===== src/rtl/cla_wide_add_seq_pkg.sv =====
// Shared definitions for the wide-add sequencer: FSM state encoding and
// the width of one datapath word.
package cla_seq_pkg;

  localparam logic [1:0] ST_IDLE = 2'd0;
  localparam logic [1:0] ST_RUN  = 2'd1;
  localparam logic [1:0] ST_DONE = 2'd2;

  localparam int WORD_W = 64;

endpackage


===== src/rtl/cla_wide_add_seq_if.sv =====
// Host-side bus of the wide-add sequencer: start request, operands, carry-in,
// and the busy/done/result outputs. With CLA_WIDE_SUB_EN defined the bus also
// carries the subtract select.
interface cla_wide_add_seq_if
  import cla_seq_pkg::*;
#(
  parameter int WORDS = 4
);
  localparam int W = WORDS * WORD_W;

  logic         start;
  logic [W-1:0] a;
  logic [W-1:0] b;
  logic         cin;
`ifdef CLA_WIDE_SUB_EN
  logic         sub;
`endif
  logic         busy;
  logic         done;
  logic [W-1:0] sum;
  logic         cout;

`ifdef CLA_WIDE_SUB_EN
  modport master (output start, a, b, cin, sub, input busy, done, sum, cout);
  modport slave  (input start, a, b, cin, sub, output busy, done, sum, cout);
`else
  modport master (output start, a, b, cin, input busy, done, sum, cout);
  modport slave  (input start, a, b, cin, output busy, done, sum, cout);
`endif

endinterface


===== src/rtl/cla_wide_add_seq_cla64.sv =====
// 64-bit carry-lookahead adder: 4-bit lookahead groups, with group carries
// chained across the sixteen groups. gp/gg are the whole-word propagate and
// generate terms for use by a higher lookahead level.
module CLA_64bit (
  input  logic [63:0] a,
  input  logic [63:0] b,
  input  logic        cin,
  output logic [63:0] sum,
  output logic        cout,
  output logic        gp,
  output logic        gg
);
  logic [63:0] g;
  logic [63:0] p;
  logic [64:0] c;
  logic [15:0] grp_g;
  logic [15:0] grp_p;

  // Bit and group generate/propagate, in-group lookahead carries, sum bits.
  always_comb begin
    g     = a & b;
    p     = a ^ b;
    c     = '0;
    grp_g = '0;
    grp_p = '0;
    gg    = 1'b0;
    c[0]  = cin;
    for (int k = 0; k < 16; k++) begin
      grp_g[k] = g[4*k+3]
               | (p[4*k+3] & g[4*k+2])
               | (p[4*k+3] & p[4*k+2] & g[4*k+1])
               | (p[4*k+3] & p[4*k+2] & p[4*k+1] & g[4*k]);
      grp_p[k] = &p[4*k +: 4];
      c[4*k+1] = g[4*k] | (p[4*k] & c[4*k]);
      c[4*k+2] = g[4*k+1] | (p[4*k+1] & g[4*k]) | (p[4*k+1] & p[4*k] & c[4*k]);
      c[4*k+3] = g[4*k+2] | (p[4*k+2] & g[4*k+1]) | (p[4*k+2] & p[4*k+1] & g[4*k])
               | (p[4*k+2] & p[4*k+1] & p[4*k] & c[4*k]);
      c[4*k+4] = grp_g[k] | (grp_p[k] & c[4*k]);
      gg       = grp_g[k] | (grp_p[k] & gg);
    end
    sum  = p ^ c[63:0];
    cout = c[64];
    gp   = &grp_p;
  end

endmodule


===== src/rtl/cla_wide_add_seq.sv =====
// Multi-precision adder sequencer: adds two WORDS x 64-bit operands through one
// shared CLA_64bit, least-significant word first, chaining the carry through a
// register. Optional subtract mode is enabled by defining CLA_WIDE_SUB_EN.
module cla_wide_add_seq
  import cla_seq_pkg::*;
#(
  parameter int WORDS = 4
) (
  input  logic              clk,
  input  logic              rst,
  cla_wide_add_seq_if.slave bus
);
  localparam int W  = WORDS * WORD_W;
  localparam int CW = $clog2(WORDS);

  logic [1:0]        state_q, state_d;
  logic [CW-1:0]     idx_q;
  logic [W-1:0]      opa_q, opb_q, sum_q;
  logic              carry_q, cout_q;
  logic [W-1:0]      b_in;
  logic              c_in;
  logic              last;
  logic [WORD_W-1:0] word_a, word_b, word_s;
  logic              word_c;
  logic              unused_gp, unused_gg;

  // Subtraction is a + ~b + 1, so only the captured B and carry differ.
`ifdef CLA_WIDE_SUB_EN
  assign b_in = bus.sub ? ~bus.b : bus.b;
  assign c_in = bus.sub ? 1'b1 : bus.cin;
`else
  assign b_in = bus.b;
  assign c_in = bus.cin;
`endif

  assign last   = (idx_q == CW'(WORDS - 1));
  assign word_a = opa_q[idx_q*WORD_W +: WORD_W];
  assign word_b = opb_q[idx_q*WORD_W +: WORD_W];

  // Whole-word group terms are not needed; the carry goes through carry_q.
  CLA_64bit u_cla (
    .a    (word_a),
    .b    (word_b),
    .cin  (carry_q),
    .sum  (word_s),
    .cout (word_c),
    .gp   (unused_gp),
    .gg   (unused_gg)
  );

  // Next state: start taken only in IDLE, DONE always lasts one cycle.
  always_comb begin
    state_d = state_q;
    case (state_q)
      ST_IDLE: if (bus.start) state_d = ST_RUN;
      ST_RUN:  if (last)      state_d = ST_DONE;
      ST_DONE:                state_d = ST_IDLE;
      default:                state_d = ST_IDLE;
    endcase
  end

  // State register.
  always_ff @(posedge clk or posedge rst) begin
    if (rst) state_q <= ST_IDLE;
    else     state_q <= state_d;
  end

  // Operand capture, per-word result write-back, carry chaining, final carry.
  always_ff @(posedge clk or posedge rst) begin
    if (rst) begin
      opa_q   <= '0;
      opb_q   <= '0;
      sum_q   <= '0;
      carry_q <= 1'b0;
      cout_q  <= 1'b0;
      idx_q   <= '0;
    end else begin
      case (state_q)
        ST_IDLE: begin
          if (bus.start) begin
            opa_q   <= bus.a;
            opb_q   <= b_in;
            carry_q <= c_in;
            idx_q   <= '0;
          end
        end
        ST_RUN: begin
          sum_q[idx_q*WORD_W +: WORD_W] <= word_s;
          carry_q <= word_c;
          if (last) cout_q <= word_c;
          else      idx_q  <= idx_q + 1'b1;
        end
        default: ;
      endcase
    end
  end

  assign bus.busy = (state_q != ST_IDLE);
  assign bus.done = (state_q == ST_DONE);
  assign bus.sum  = sum_q;
  assign bus.cout = cout_q;

endmodule


===== src/flat_wrapper.sv =====
// flat-port wrapper written by rule: the top's interface ports become plain ports
module cla_wide_add_seq_flat import cla_seq_pkg::*;
#(
  parameter int WORDS = 4
)
  (clk, rst, bus_start, bus_a, bus_b, bus_cin, bus_busy, bus_done, bus_sum, bus_cout);
  cla_wide_add_seq_if #(.WORDS(WORDS)) bus_i ();
  input  logic clk;
  input  logic rst;
  input wire logic [$bits(bus_i.start)-1:0] bus_start;
  input wire logic [$bits(bus_i.a)-1:0] bus_a;
  input wire logic [$bits(bus_i.b)-1:0] bus_b;
  input wire logic [$bits(bus_i.cin)-1:0] bus_cin;
  output wire logic [$bits(bus_i.busy)-1:0] bus_busy;
  output wire logic [$bits(bus_i.done)-1:0] bus_done;
  output wire logic [$bits(bus_i.sum)-1:0] bus_sum;
  output wire logic [$bits(bus_i.cout)-1:0] bus_cout;
  assign bus_i.start = bus_start;
  assign bus_i.a = bus_a;
  assign bus_i.b = bus_b;
  assign bus_i.cin = bus_cin;
  assign bus_busy = bus_i.busy;
  assign bus_done = bus_i.done;
  assign bus_sum = bus_i.sum;
  assign bus_cout = bus_i.cout;
  cla_wide_add_seq #(.WORDS(WORDS)) u_core (.clk(clk), .rst(rst), .bus(bus_i));
endmodule

===== config.mk =====
export PLATFORM = asap7
export DESIGN_NAME = cla_wide_add_seq_flat
export DESIGN_NICKNAME = d
export VERILOG_FILES = /design/src/rtl/cla_wide_add_seq_pkg.sv /design/src/rtl/cla_wide_add_seq_if.sv /design/src/rtl/cla_wide_add_seq_cla64.sv /design/src/rtl/cla_wide_add_seq.sv /design/src/flat_wrapper.sv
export SDC_FILE = /design/constraint.sdc
export NUM_CORES = 2
export LEC_CHECK = 0
export ABC_AREA = 1
export BUFFER_PORTS_ARGS = -buffer_cell BUFx2_ASAP7_75t_R
export CAP_MARGIN = 10
export CORE_UTILIZATION = 50
export CORNER = TC
export CTS_CLUSTER_SIZE = 28
export DETAILED_ROUTE_END_ITERATION = 12
export GPL_TIMING_DRIVEN = 1
export PLACE_DENSITY_LB_ADDON = 0.08
export SETUP_SLACK_MARGIN = 15.0
export SLEW_MARGIN = 20
export SYNTH_ARGS = -nofsm -noshare
export SYNTH_HDL_FRONTEND = slang
export SYNTH_HIERARCHICAL = 1
export SYNTH_MINIMUM_KEEP_SIZE = 0
export SYNTH_SLANG_ARGS = --single-unit

===== constraint.sdc =====
# times in ps, capacitances in fF
create_clock -name clk -period 2460 [get_ports clk]
set_clock_uncertainty 15 [all_clocks]
set_input_delay 123 -clock clk [delete_from_list [all_inputs] [get_ports clk]]
set_output_delay 123 -clock clk [all_outputs]
set_load 3 [all_outputs]

==> impl_results.md <==
* Status: completed
* DRC Markers at 0
* Vias per inst at 7.00
* CTS Buffer Depth at 3
* Slew HR at 0.182
* Slowest stage delay, CP at 120 ps
* DRT antenna net count at 0
* Vert. Die Dim at 37.8 um
* Final setup viols at 0
* Final period util at 0.432
* TritonCTS clock tree: done
* Dpl ws at 1408 ps
* Worst setup margin at 1398 ps
* Dpl cells at 6172
* DRT Wirelength at 15600 um
* Hold Crit Depth at 3
* DP HPWL at 11900 um
* Top delay family on crit path: compound AO/OA/AOI/OAI gates
* Crit path top cell by count: OAI21x1
* Vias at 43.9k
* Syn. warnings at 34
* WL per Instance at 2.49 um
* Cts bufs inserted at 44
* Reg2Reg Capture Point: u_core/bus.sum[252]
* Worst hold path class: in2reg
* CP Data Arrival Time at 1134 ps
* Core Region at 1270 um2
* Worst EP required at 2533 ps
* Number of detailed-route iterations in the first pass at 4
* R2R setup slack at 1398 ps
* Setup crit end kind: flip-flop
* Clock sink count at 774
* Number of hold violations in the final report at 0
* Port Buffer Count at 774
* Fin cells at 6272
* Gate Count Post-Synth at 4521
* GRT Util Overall at 0.129
* Area Growth Syn to Fin at 17.0%
* Post-CTS Resized at 0
* Max FO, Critical Path at 55
* Final TNS setup at 0 ps
* Core Rows at 132
* Full die area at 1430 um2
* Worst-margin pin slew at 262 ps
* Worst-Skew Late Latency at 105 ps
* RSZ-0062 raised after global routing: false
* Crit Path Class: reg2reg
* Slowest-stage cell, CP: FAx1
* Post-synthesis cell area at 640 um2
* H-Tree Depth at 2
* Gpl congestion at 0.582
* Worst R2R Path Depth at 27
* CP bufs+invs at 3
* Max Slew Vio Count at 0
* Maxcap violations at 0
* Die Span X at 37.8 um
* Clock root buffer: BUFx8
* Largest net degree at the start of global routing at 173
* FMAX at 942 MHz
* Worst hold slack at 21.2 ps
* Routed length on M2 at 6240 um
* DRT iter0 DRCs at 1172
* Post-CTS Setup Inserts at 0
* Share of layout cells above drive strength 1 at 0.186
* Total grt overflow at 0
* Vias in the first global route at 38.5k
* Starting Density at 0.503
* Fin nets at 6441
* Min cycle time layout at 1062 ps
* Avg Synthesized Cell Area at 0.142 um2
* M4 WL post-DR at 2110 um
* Clk slew on worst S/H paths at 21 ps
* M3 routed WL at 6720 um
* Ant diodes at 0
* Hold endpoint: u_core/opb_q[13]
* # IOs at 775
* CP Launch Type: flip-flop
* Worst r2r src: u_core/idx_q[1]
* CTS Hold Bufs at 0
* First-pass GRT wire length at 23000 um
* Worst hold start: bus_b[13]
-- routing by layer --
layer	share of wire	vias up	global-route usage
M6	0	0	0
M3	0.43	2911	0.222
M5	0.036	2	0.0280
M1	-	16080	-
M2	0.40	24455	0.350
M7	0	-	0
M4	0.13	473	0.0430
-- worst max-delay path by stage --
stage | from | to | slack, ps | cells past startpoint
3_3_place_gp | u_core/idx_q[1] | u_core/bus.sum[252] | 1417 | 27
3_5_place_dp | u_core/idx_q[1] | u_core/bus.sum[252] | 1408 | 27
5_1_grt | u_core/idx_q[1] | u_core/bus.sum[252] | 1356 | 28
2_1_floorplan | rst | u_core/bus.cout | 151 | 1
6_report | u_core/idx_q[1] | u_core/bus.sum[252] | 1398 | 27
4_1_cts | u_core/idx_q[1] | u_core/bus.sum[252] | 1401 | 27
-- worst register-to-register path, stage by stage, from the launching register on --
cell	delay, ps
DFFASRHQNx1	76
INVx1	18
NOR2x1	102
BUFx3	86
BUFx3	120
AOI22x1	30
NAND2x1	39
XOR2x1	36
NAND2x1	20
OAI21x1	19
OAI21x1	18
AOI21x1	22
OAI21x1	17
AOI21x1	21
OAI21x1	17
AOI21x1	24
OAI21x1	18
AOI21x1	22
OAI21x1	14
AOI21x1	24
OAI21x1	16
AOI21x1	20
OAI21x1	19
AOI21x1	30
NOR2x2	20
FAx1	121
NAND3x1	49
OAI21x1	16
-- state kept, by name, indices dropped and copies added (netlist names) --
| name | flops |
|---|---|
| u_core/bus.sum | 256 |
| u_core/opa_q | 256 |
| u_core/opb_q | 256 |
| u_core/idx_q | 2 |
| u_core/state_q | 2 |
| u_core/bus.cout | 1 |
| u_core/carry_q | 1 |
-- metrics by stage --
stage                     utilization  area (um2)
after detailed placement        0.569         725
final                           0.588         750
after CTS                       0.583         742
after global placement          0.569         724
after global routing            0.588         750
after floorplan                     -         674
-- cell usage in the layout (no fill, tap or decap), types with 27 or more instances in the layout --
cell type,instances
INVx1,900
BUFx2,787
DFFASRHQNx1,774
TIEHIx1,774
NOR2x1,606
AOI21x1,548
NAND2x1,359
NAND3x1,260
AOI22x1,257
AO21x1,222
OAI21x1,91
AND2x2,61
BUFx16f,45
XOR2x2,45
OA21x2,27
-- layout make-up --
type | count | area [um2]
clock inverter | 14 | 1.20
inverter | 905 | 39.7
clock buffer | 65 | 16.4
tap | 331 | 9.65
sequential | 774 | 293
fill | 7191 | 525
tie | 774 | 33.9
timing repair buffer | 845 | 69.5
multi-input combinational | 2564 | 286
Power is not shown: default switching activity piles up to over one toggle a cycle in this logic, so the estimate is an artifact.
